### src/rtl/datapath_unit.sv
// -----------------------------------------------------------------------------
// datapath_unit
//   Execution datapath for the CPU: 8-entry register file, A/B operand
//   registers, single-position shifter, 4-function ALU, result register C and
//   Z/N/V status flags. All sequencing comes from the external controller via
//   the strobe inputs; the datapath itself has no FSM.
//
//   Optional feature macro: DATAPATH_OVF_EN
//     defined   -> V flag computed and captured on loads
//     undefined -> V flag register removed, V_out tied to 0
//
// Parameters
//   W             datapath width (register file fixed at 8 entries)
// Ports
//   clk           clock, all state updates on posedge
//   reset_n       asynchronous active-low reset, clears every register
//   nsel          one-hot index select: 100=rn, 010=rd, 001=rm, else R0
//   rn, rd, rm    register indices from the decoded instruction
//   vsel          write-back source: 00=C, 01=sximm8, 10=mdata, 11=pc
//   write         register file write strobe
//   loada, loadb  capture R[index] into A / B
//   asel, bsel    ALU Ain=0 when asel, Bin=sximm5 when bsel
//   shift         00=none, 01=LSL1, 10=LSR1, 11=ASR1
//   aluop         00=ADD, 01=SUB, 10=AND, 11=NOT Bin
//   loadc, loads  capture ALU result into C / flags into status
//   sximm8        sign-extended 8-bit immediate
//   sximm5        sign-extended 5-bit immediate
//   mdata         memory read data
//   pc            8-bit program counter
//   datapath_out  contents of C
//   Z_out, N_out, V_out  status flags
// -----------------------------------------------------------------------------
module datapath_unit #(
  parameter int W = 16
) (
  input  logic         clk,
  input  logic         reset_n,
  input  logic [2:0]   nsel,
  input  logic [2:0]   rn,
  input  logic [2:0]   rd,
  input  logic [2:0]   rm,
  input  logic [1:0]   vsel,
  input  logic         write,
  input  logic         loada,
  input  logic         loadb,
  input  logic         asel,
  input  logic         bsel,
  input  logic [1:0]   shift,
  input  logic [1:0]   aluop,
  input  logic         loadc,
  input  logic         loads,
  input  logic [W-1:0] sximm8,
  input  logic [W-1:0] sximm5,
  input  logic [W-1:0] mdata,
  input  logic [7:0]   pc,
  output logic [W-1:0] datapath_out,
  output logic         Z_out,
  output logic         N_out,
  output logic         V_out
);

  function automatic logic signed [W-1:0] shift_f(input logic [1:0] op,
                                                   input logic signed [W-1:0] b);
    case (op)
      2'b01:   shift_f = {b[W-2:0], 1'b0};
      2'b10:   shift_f = {1'b0, b[W-1:1]};
      2'b11:   shift_f = {b[W-1], b[W-1:1]};
      default: shift_f = b;
    endcase
  endfunction

  // ADD/SUB wrap modulo 2^W; the carry out is discarded.
  function automatic logic signed [W-1:0] alu_f(input logic [1:0] op,
                                                 input logic signed [W-1:0] a,
                                                 input logic signed [W-1:0] b);
    case (op)
      2'b00:   alu_f = a + b;
      2'b01:   alu_f = a - b;
      2'b10:   alu_f = a & b;
      default: alu_f = ~b;
    endcase
  endfunction

`ifdef DATAPATH_OVF_EN
  function automatic logic ovf_f(input logic [1:0] op,
                                 input logic signed [W-1:0] a,
                                 input logic signed [W-1:0] b,
                                 input logic signed [W-1:0] r);
    case (op)
      2'b00:   ovf_f = (a[W-1] == b[W-1]) && (r[W-1] != a[W-1]);
      2'b01:   ovf_f = (a[W-1] != b[W-1]) && (r[W-1] != a[W-1]);
      default: ovf_f = 1'b0;
    endcase
  endfunction
`endif

  logic        [W-1:0] regs [8];
  logic        [2:0]   idx;
  logic        [W-1:0] rd_data;
  logic        [W-1:0] wb_data;
  logic signed [W-1:0] reg_a;
  logic signed [W-1:0] reg_b;
  logic signed [W-1:0] reg_c;
  logic signed [W-1:0] ain;
  logic signed [W-1:0] bin;
  logic signed [W-1:0] alu_res;
  logic                z_q;
  logic                n_q;

  // Read and write share the index chosen by nsel in a given cycle.
  always_comb begin
    idx = 3'd0;
    case (nsel)
      3'b100:  idx = rn;
      3'b010:  idx = rd;
      3'b001:  idx = rm;
      default: idx = 3'd0;
    endcase
  end

  assign rd_data = regs[idx];

  always_comb begin
    wb_data = reg_c;
    case (vsel)
      2'b00:   wb_data = reg_c;
      2'b01:   wb_data = sximm8;
      2'b10:   wb_data = mdata;
      default: wb_data = {{(W-8){1'b0}}, pc};
    endcase
  end

  assign ain     = asel ? '0 : reg_a;
  assign bin     = bsel ? sximm5 : shift_f(shift, reg_b);
  assign alu_res = alu_f(aluop, ain, bin);

  // ---- stage boundary: register file and A/B operand registers ----
  // Both the read port feeding A/B and the write port act on the same edge,
  // so A/B see the pre-write contents (read-before-write).
  always_ff @(posedge clk or negedge reset_n) begin
    if (!reset_n) begin
      for (int i = 0; i < 8; i++) regs[i] <= '0;
      reg_a <= '0;
      reg_b <= '0;
    end else begin
      if (write) regs[idx] <= wb_data;
      if (loada) reg_a     <= rd_data;
      if (loadb) reg_b     <= rd_data;
    end
  end

  // ---- stage boundary: result register C and status flags ----
  always_ff @(posedge clk or negedge reset_n) begin
    if (!reset_n) begin
      reg_c <= '0;
      z_q   <= 1'b0;
      n_q   <= 1'b0;
    end else begin
      if (loadc) reg_c <= alu_res;
      if (loads) begin
        z_q <= (alu_res == '0);
        n_q <= alu_res[W-1];
      end
    end
  end

`ifdef DATAPATH_OVF_EN
  logic v_q;

  always_ff @(posedge clk or negedge reset_n) begin
    if (!reset_n) begin
      v_q <= 1'b0;
    end else if (loads) begin
      v_q <= ovf_f(aluop, ain, bin, alu_res);
    end
  end

  assign V_out = v_q;
`else
  assign V_out = 1'b0;
`endif

  assign datapath_out = reg_c;
  assign Z_out        = z_q;
  assign N_out        = n_q;

endmodule

### config.mk
export PLATFORM = ihp-sg13g2
export DESIGN_NAME = datapath_unit
export DESIGN_NICKNAME = d
export VERILOG_FILES = /design/src/rtl/datapath_unit.sv
export SDC_FILE = /design/constraint.sdc
export NUM_CORES = 1
export LEC_CHECK = 0
export ABC_AREA = 1
export BUFFER_PORTS_ARGS = -buffer_cell sg13g2_buf_2
export CORE_AREA = 30 30 303 306
export CTS_CLUSTER_SIZE = 5
export DETAILED_ROUTE_END_ITERATION = 7
export DIE_AREA = 0 0 333 336
export HOLD_SLACK_MARGIN = 0.1
export PLACE_DENSITY = 0.46
export SYNTH_ARGS = -nofsm -noshare
export SYNTH_HDL_FRONTEND = slang
export SYNTH_SLANG_ARGS = --single-unit
### constraint.sdc
create_clock -name clk -period 4.6 [get_ports clk]
set_input_delay 0.92 -clock clk [delete_from_list [all_inputs] [get_ports clk]]
set_output_delay 0.92 -clock clk [all_outputs]
set_load 0.005 [all_outputs]
; Word level (Yosys, flattened, before mapping)
; Index checks and enable logic that the tools add are counted.
[op_classes]
n_reduce_logical = 4
add_sub_neg = 2
order_cmp = 2
bitwise_logic = 3
n_mux = 12
eq_ne = 10
[op_table]
columns = operator, n
row1 = $pmux W16 S3, 3
row2 = $bwmux W128, 1
row3 = $mux W16, 5
row4 = $bmux W16 S3, 1
row5 = $demux W16 S3, 1
row6 = $add A16 B16 Y16, 1
row7 = $and A16 B16 Y16, 1
row8 = $logic_not A16 Y1, 1
row9 = $not A16 Y16, 1
row10 = $sub A16 B16 Y16, 1
row11 = $pmux W3 S3, 1
row12 = $eq A2 B2 Y1 const B, 4
row13 = $eq A2 B1 Y1 const B, 3
row14 = $ge A4 B4 Y1 const B, 1
row15 = $logic_not A2 Y1, 2
row16 = $lt A4 B1 Y1 const B, 1
row17 = $not A3 Y4, 1
row18 = $eq A3 B1 Y1 const B, 1
row19 = $eq A3 B2 Y1 const B, 1
row20 = $eq A3 B3 Y1 const B, 1
row21 = $logic_and A1 B1 Y1, 1
[totals]
output_inout_bits = 19
regBits = 178
inputBits = 83
elab_cells = 46

; Depth between registers and ports, before layout
; Gate-level depths: netlist of run 1.
[logic_depth]
depth_word = 8
depth_mapped = 30
mapped_depth_nobuf = 30

; Least setup slack after synthesis of run 1
; OpenSTA, ideal clock, no wires.
[synth_timing]
path_kind = input-to-reg
from = input shift[1]
to = register z_q (netlist: Z_out)
t_required_ns = 4.484
path_stages = 26
slack_ns = 1.710
n_path_buf = 1
t_arrival_ns = 2.773
setup_time_ns = 0.116
path_cell_list = buf_8 > a21oi_2 > nand3_1 > nand2_2 > nand2_2 > nor2_2 > nand2_2 > nor2_2 > nand4_1 > nor2_2 > a21oi_2 > a21oi_2 > nand2_2 > inv_2 > nand3_1 > xor2_1 > nand2b_1 > nand2_2 > inv_2 > nand3_1 > nand2_1 > nand2_1 > nor2b_2 > nor2b_2 > nand2_2 > nand2_1
[synth_via]
elab_chain_len = 6
[synth_rtl]
columns = item, line
row1 = start: declaration, 48  ; input logic [1:0] shift,
row2 = $eq A2 B2 Y1 / $eq A2 B1 Y1 (equally long branches), 64  ; case (op)
row3 = $pmux W16 S3 (*), 64
row4 = $mux W16 (*), 134  ; assign bin = bsel ? sximm5 : shift_f(shift, reg_b);
row5 = $sub A16 B16 Y16 (tied with other cells), 78  ; 2'b01: alu_f = a - b;
row6 = $pmux W16 S3 (*), 76  ; case (op)
row7 = $logic_not A16 Y1 (*), 161  ; z_q <= (alu_res == '0);
row8 = end signal: assignment, 161
row9 = end: declaration, 107  ; logic z_q;
; Every way passes the cells marked *; elsewhere a longest branch is shown, timed or not.
; A chain may end at the register's enable or synchronous reset.

; Worst setup path after layout of run 1
[layout_timing]
from = input bsel
to = register z_q (netlist: Z_out)
[layout_via]
elab_chain_len = 4
[layout_rtl]
columns = item, line
row1 = start: declaration, 47  ; input logic bsel,
row2 = $mux W16 (*), 134
row3 = $sub A16 B16 Y16 (tied with other cells), 78
row4 = $pmux W16 S3 (*), 76
row5 = $logic_not A16 Y1 (*), 161
; Marked as above.

==> qor.csv, run 1 <==
stage,metric,value,unit
run_status,status,"complete, but fails checks",
run_status,failing checks,max-fanout violations,
sta,Final Setup Violations,0,
finish,Finished Layout Cells,1420,
place,Detail Placement HPWL,37.1,mm
setup_path,CP max FO,8,
pwr,P_sw,0.00118,W
sta,"Hold Violations, Final",0,
detailed_routing,ANT nets after route,0,
cts,clk root buf,buf_8,
place,PortBufs,100,
floorplan,I/O pin total,102,
sta,worst-margin pin slew,0.594,ns
setup_path,"Req. time, crit path",4.86,ns
finish,area of the multi-input gates,8330,um^2
cts,"Clk pin slew, worst setup/hold paths",0.03,ns
grt,Tot GR Track Use,5.36,%
pwr,sw frac,22.3,%
cts,TritonCTS clock tree,done,
setup_path,R2R setup slack,2.08,ns
setup_path,Critical Path AT,3.47,ns
synth,Post-Syn Area,18400,um^2
finish,register area,8720,um^2
detailed_routing,DR WL/cell,32.7,um
sta,WHS,0.295,ns
floorplan,DIE HEIGHT,336,um
hold_path,Hold Crit Class,reg -> reg,
synth,synthesis-stage register bit count,178,
synth,synth unique cells,33,
sta,f_max,311,MHz
detailed_routing,DR vias,8901,
sta,Final Max Slew Viols,0,
synth,Avg Inst Size Synth,15.0,um^2
finish,ANT cells,0,
setup_path,type of the worst setup path,in -> reg,
grt,initial antenna violation count,0,
floorplan,Die W,333,um
grt,GRT Residual Overflow,0,
synth,post-synthesis cell count,1229,
sta,Setup Skew,0.00498,ns
finish,fraction of layout cells with a size suffix above 1,13.7,%
floorplan,Die Area,112000,um^2
synth,"Seq/Total Area, Yosys",47.4,%
setup_path,"slowest stage delay, CP",0.20,ns
sta,period utilization,69.9,%
grt,pin count of the biggest net entering global routing,17,
finish,Nets,1491,
pwr,VDD IR max,5.70,mV
grt,first-pass GRT wire length,68.3,mm
flow_run,max cap viols,0,
setup_path,Crit-path slowest cell,nor2b_1,
cts,H-Tree Depth,5,
cts,Num CTS Buffers,49,
setup_path,CP endpoint kind,register,
sta,setup TNS,0,ns
pwr,Clock power frac,29.4,%
sta,max-fanout violation count,1,
pwr,Pleak,3420,nW
place,dpl cells,1357,
detailed_routing,drt initial violations,330,
cts,hold buffer count at CTS,0,
pwr,combinational share of power,17.2,%
grt,vias in the first global route,9135,
sta,slew margin rel.,76.3,%
sta,Tmin final,3.22,ns
detailed_routing,drt pass-1 iters,5,
detailed_routing,drt drc,0,
cts,"Setup Fix Bufs, Post-CTS",0,
finish,area delta synth->final,14.2,%
setup_path,crit path launch type,primary input,
cts,Clock Sinks,178,
cts,Clock Latency Late Sink,0.37,ns
pwr,Power Internal,0.00411,W
setup_path,critical path's most frequent cell,nand2_1,
pwr,Power Dens Cells,251,nW/um^2
finish,Filler cells,5075,
detailed_routing,Via density,6.27,
detailed_routing,DRT Wirelength,46.4,mm
cts,CTS max path bufs,3,
floorplan,Initial Util,24.8,%
place,gpl congestion,0.516,
cts,CTS resizes,0,
floorplan,CORE AREA,74200,um^2
floorplan,Rows,72,
synth,syn_nets,1312,
synth,yosys warns,1,
pwr,power share of the sequential group,53.4,%
floorplan,# Taps,0,
sta,RSZ-0062 raised after global routing,no,
## metrics by stage
stage	setup slack [ns]	util, %	total power [W]	instance area, um^2
floorplan	1.71	-	0.00342	18400
global placement	1.02	26.2	0.00375	19400
detailed placement	1.02	26.2	0.00376	19400
CTS	1.41	28.3	0.00532	21000
global route	1.10	28.3	0.00552	21000
finish	1.38	28.3	0.00529	21000
## final timing paths
kind | from | endpoint | depth (start not counted)
max | bsel | Z_out | 29
min | N_out | N_out | 2
max reg2reg | reg_b[2] | Z_out | 26
min reg2reg | N_out | N_out | 2
max in group asynchronous | reset_n | reg_a[2] | 5
min in group asynchronous | reset_n | regs[56] | 1
## Yosys cell counts
cell type    n  share of area (%)
nand2_2     19                1.1
o21ai_1    189                9.3
buf_2        3               0.15
a221oi_1     7               0.55
nand2b_2     2               0.16
a22oi_1     15               0.88
dfrbpq_1   178                 47
nand3b_1     2               0.14
nand3_1     42                2.1
nand4_1     28                1.7
nor3_1       3               0.15
a21oi_1     96                4.7
nand2_1    221                8.7
and2_1       3               0.15
inv_2        5               0.20
xor2_1       8               0.63
nor2b_1     11               0.54
inv_1      118                3.5
tielo        1              0.039
inv_4        1              0.059
a21o_1       4               0.28
buf_1       74                2.9
nor2_1      54                2.1
nand2b_1    16               0.79
xnor2_1     14                1.1
buf_8        3               0.38
nor2b_2      6               0.41
or2_1        1              0.049
nor2_2      10               0.59
mux2_1      89                8.8
buf_4        2               0.16
nor4_1       1              0.059
a21oi_2      3               0.24
## flip-flops by register name, indices dropped and copies added, names as in the netlist
register,cells
datapath_out,16
regs,128
reg_a,16
reg_b,16
N_out,1
Z_out,1
## power by group through the flow
stage                     Clock (W)  Combinational [W]  Sequential [W]
after floorplan                   0           0.000630         0.00279
final                       0.00155           0.000909         0.00282
after CTS                   0.00157           0.000922         0.00283
after global placement            0           0.000914         0.00284
after global routing        0.00164            0.00103         0.00286
after detailed placement          0           0.000914         0.00284
## cell families (layout without fill, tap and decap cells)
group,count (synthesis),in the layout,synth area share [%]
mux,89,89,8.77
simple gates,419,419,18.7
other cells,1,1,0.0394
buf+inv,206,397,7.35
compound gates,314,314,16.0
xor+xnor,22,22,1.73
flops,178,178,47.4
## cells in the final DEF, fill, tap and decap left out, types with 2 or more instances in the layout
cell type / count
nand3_1: 42
nand3b_1: 2
buf_8: 33
dfrbpq_1: 178
a21oi_2: 3
nand2_2: 19
nor2_2: 10
nor2b_1: 11
a21o_1: 4
xnor2_1: 14
a22oi_1: 15
inv_2: 5
nand2b_2: 2
o21ai_1: 189
xor2_1: 8
mux2_1: 89
inv_1: 132
nor2b_2: 6
a221oi_1: 7
a21oi_1: 96
and2_1: 3
buf_16: 16
nor2_1: 54
buf_2: 100
nand4_1: 28
buf_1: 110
nand2b_1: 16
nor3_1: 3
nand2_1: 221
## worst max-delay path, delay by kind of cell
family / cells / cell delay, ns
and+or+nand+nor: 22 / 1.72
buffers and inverters: 5 / 0.56
AOI/OAI and AO/OA: 2 / 0.24
## per-layer routing
metal / up-vias / global-route usage [%] / routed length (um)
Metal5: - / 0 / 0
Metal4: 0 / 0.0265 / 790
Metal3: 116 / 8.96 / 21400
Metal2: 4187 / 12.8 / 24200
Metal1: 4598 / - / -
## area by class of cell
cell class,count,share of cell area [%]
inverter,124,3.28
timing repair buffer,210,8.11
tie,1,0.0345
multi-input combinational,844,39.6
clock inverter,14,0.362
clock buffer,49,7.15
sequential,178,41.5
Power figures use the tool's default switching activity.
==> inputs of run 2 (changes only) <==
PLACE_DENSITY = 0.47   (was 0.46)
clock period = 2.7 ns   (was 4.6 ns; I/O delays follow)
==> run 2 against run 1 <==
- the flow still finishes with violations (max-fanout violations)
- die area stayed put
- wire length rose by 0.47%
- count of clock-buffer cells in the layout is the same
- sequential share of layout area down 2.3 points
- sequential cell count unchanged
- register-to-register slack lost 1.8 ns
- combinational power is 89% higher
- sequential power rose by 71%
- first-iteration DRC count up 27%
- hold slack improved by 0.0017 ns
- clock power is 70% higher
- clock skew barely moved
- largest power group unchanged
==> qor.csv, run 2 (synthesis gave the netlist of run 1 again) <==
stage,metric,value,unit,change
floorplan,Die Area,112000,um^2,unchanged
floorplan,I/O pin total,102,,unchanged
floorplan,CORE AREA,74200,um^2,unchanged
detailed_routing,drt pass-1 iters,6,,+1
sta,Tmin final,2.50,ns,
cts,Clock Sinks,178,,unchanged
cts,H-Tree Depth,5,,unchanged
grt,GRT Residual Overflow,0,,unchanged
place,dpl cells,1481,,+9.1%
finish,fraction of layout cells with a size suffix above 1,15.9,%,+2.2 points
sta,"Hold Violations, Final",0,,unchanged
sta,worst-margin pin slew,0.568,ns,-0.0259 ns
detailed_routing,DR WL/cell,30.0,um,-8.2%
detailed_routing,drt drc,0,,unchanged
setup_path,Critical Path AT,2.75,ns,-0.72 ns
hold_path,Hold Crit Class,reg -> reg,,
detailed_routing,drt initial violations,420,,+27%
floorplan,Initial Util,24.8,%,unchanged
place,PortBufs,100,,unchanged
sta,Final Setup Violations,0,,unchanged
grt,Tot GR Track Use,5.43,%,+0.075 points
setup_path,type of the worst setup path,in -> reg,,
cts,"Clk pin slew, worst setup/hold paths",0.03,ns,about the same
pwr,VDD IR max,10.4,mV,+83%
detailed_routing,DR vias,9311,,+4.6%
detailed_routing,Via density,5.99,,-4.4%
finish,highest-count cells in the layout ignoring fill and taps,"buf_1, nand2_1, o21ai_1",,
floorplan,DIE HEIGHT,336,um,unchanged
finish,"Design Area, Final",22300,um^2,+5.9%
setup_path,"slowest stage delay, CP",0.16,ns,-0.04 ns
setup_path,Crit-path slowest cell,xnor2_1,,
sta,slew margin rel.,77.4,%,+1.0 points
setup_path,CP bufs+invs,4,,-1
finish,area delta synth->final,21.0,%,
cts,clk root buf,buf_8,,
cts,CTS max path bufs,3,,unchanged
finish,Finished Layout Cells,1554,,+9.4%
grt,pin count of the biggest net entering global routing,17,,unchanged
run_status,failing checks,max-fanout violations,,
sta,Setup Skew,0.00532,ns,+0.000335 ns
cts,Num CTS Buffers,49,,unchanged
sta,period utilization,92.4,%,
place,Detail Placement HPWL,37.9,mm,+2.1%
detailed_routing,Metal3 Routed Length,22.1,mm,+3.4%
place,"Cell Area, Placed",20500,um^2,+5.5%
detailed_routing,ANT nets after route,0,,unchanged
setup_path,CP endpoint kind,register,,
sta,f_max,401,MHz,
finish,"most common cell after layout, fill and taps aside",buf_1,,
finish,Biggest register,regs,,
floorplan,Rows,72,,unchanged
run_status,status,"complete, but fails checks",,
cts,TritonCTS clock tree,done,,
setup_path,crit path launch type,primary input,,
place,gpl congestion,0.526,,+2.0%
finish,Filler cells,5024,,-1.0%
grt,initial antenna violation count,0,,unchanged
setup_path,"Req. time, crit path",2.95,ns,-1.91 ns
pwr,Power Dens Cells,411,nW/um^2,+64%
finish,ANT cells,0,,unchanged
setup_path,CP max FO,5,,-3
flow_run,max cap viols,0,,unchanged
detailed_routing,Metal4 WL,858,um,+8.6%
finish,Post-Route Utilization,30.0,%,+1.7 points
grt,vias in the first global route,9679,,+6.0%
detailed_routing,DRT Wirelength,46.6,mm,+0.47%
pwr,Pleak,3350,nW,-1.9%
cts,Clock Latency Late Sink,0.37,ns,about the same
detailed_routing,Metal2 WL,23.6,mm,-2.4%
sta,max-fanout violation count,1,,unchanged
floorplan,Die W,333,um,unchanged
floorplan,# Taps,0,,unchanged
finish,max reg flops,128,,unchanged
finish,Nets,1625,,+9.0%
setup_path,CP top delay family,simple AND/OR/NAND/NOR gates,,
sta,Final Max Slew Viols,0,,unchanged
grt,first-pass GRT wire length,70.1,mm,+2.7%
run 2: cell types whose count changed in the layout (fill, tap and decap cells not counted), moves of 7 or more:
cell / change
buf_1: +105
nand2_1: -12
nand2_2: +12
buf_8: +7
buf_2: +18
run 2: worst paths after layout:
check                      startpoint  endpoint  slack (ns)  cells past startpoint
max                          shift[1]     Z_out        0.20                     27
min                             N_out     N_out        0.30                      2
max reg2reg                  reg_b[2]     Z_out        0.28                     25
min reg2reg                     N_out     N_out        0.30                      2
max in group asynchronous     reset_n  regs[48]        1.48                      5
min in group asynchronous     reset_n  regs[93]        0.55                      2
run 2: power by group:
| group | internal, W | switching [W] |
|---|---|---|
| clock network | 0.00177 | 0.000859 |
| logic | 0.000770 | 0.000950 |
| registers | 0.00456 | 0.000242 |
run 2: final cells by class:
type,instances,area [um^2],area share [%]
clock buffer,49,1500,6.75
timing repair buffer,344,2850,12.8
multi-input combinational,844,8420,37.8
inverter,124,691,3.10
clock inverter,14,76.2,0.342
tie,1,7.26,0.0326
sequential,178,8720,39.2
run 2: worst register-to-register path: cells and delay by family (launching register included):
family,cells,stage delay (ns)
flip-flops,1,0.22
AO/OA/AOI/OAI,2,0.23
AND/OR/NAND/NOR,18,1.29
buffers and inverters,2,0.17
XOR/XNOR,3,0.40
run 2: routing by layer:
layer,track usage [%],up-vias,share of wire (%)
Metal1,-,4882,-
Metal3,9.39,142,47
Metal5,0,-,0
Metal2,12.6,4287,51
Metal4,0.0341,0,1.8
run 2: what timing repair did:
item                                    in CTS  in global routing
endpoints found under the setup margin       0                  5
resized for setup                            0                 27
setup buffers                                0                 10
hold buffers                                 0                  0
run 2: through the flow:
stage	setup WS (ns)	setup TNS [ns]	hold WS, ns	total power, W
final	0.204	0	0.297	0.00916
after global routing	-0.0106	-0.0106	0.313	0.00959
after CTS	0.157	0	0.301	0.00917
after detailed placement	-0.231	-1.02	0.291	0.00652
after global placement	-0.245	-0.796	0.292	0.00651
after floorplan	0.190	0	0.278	0.00583
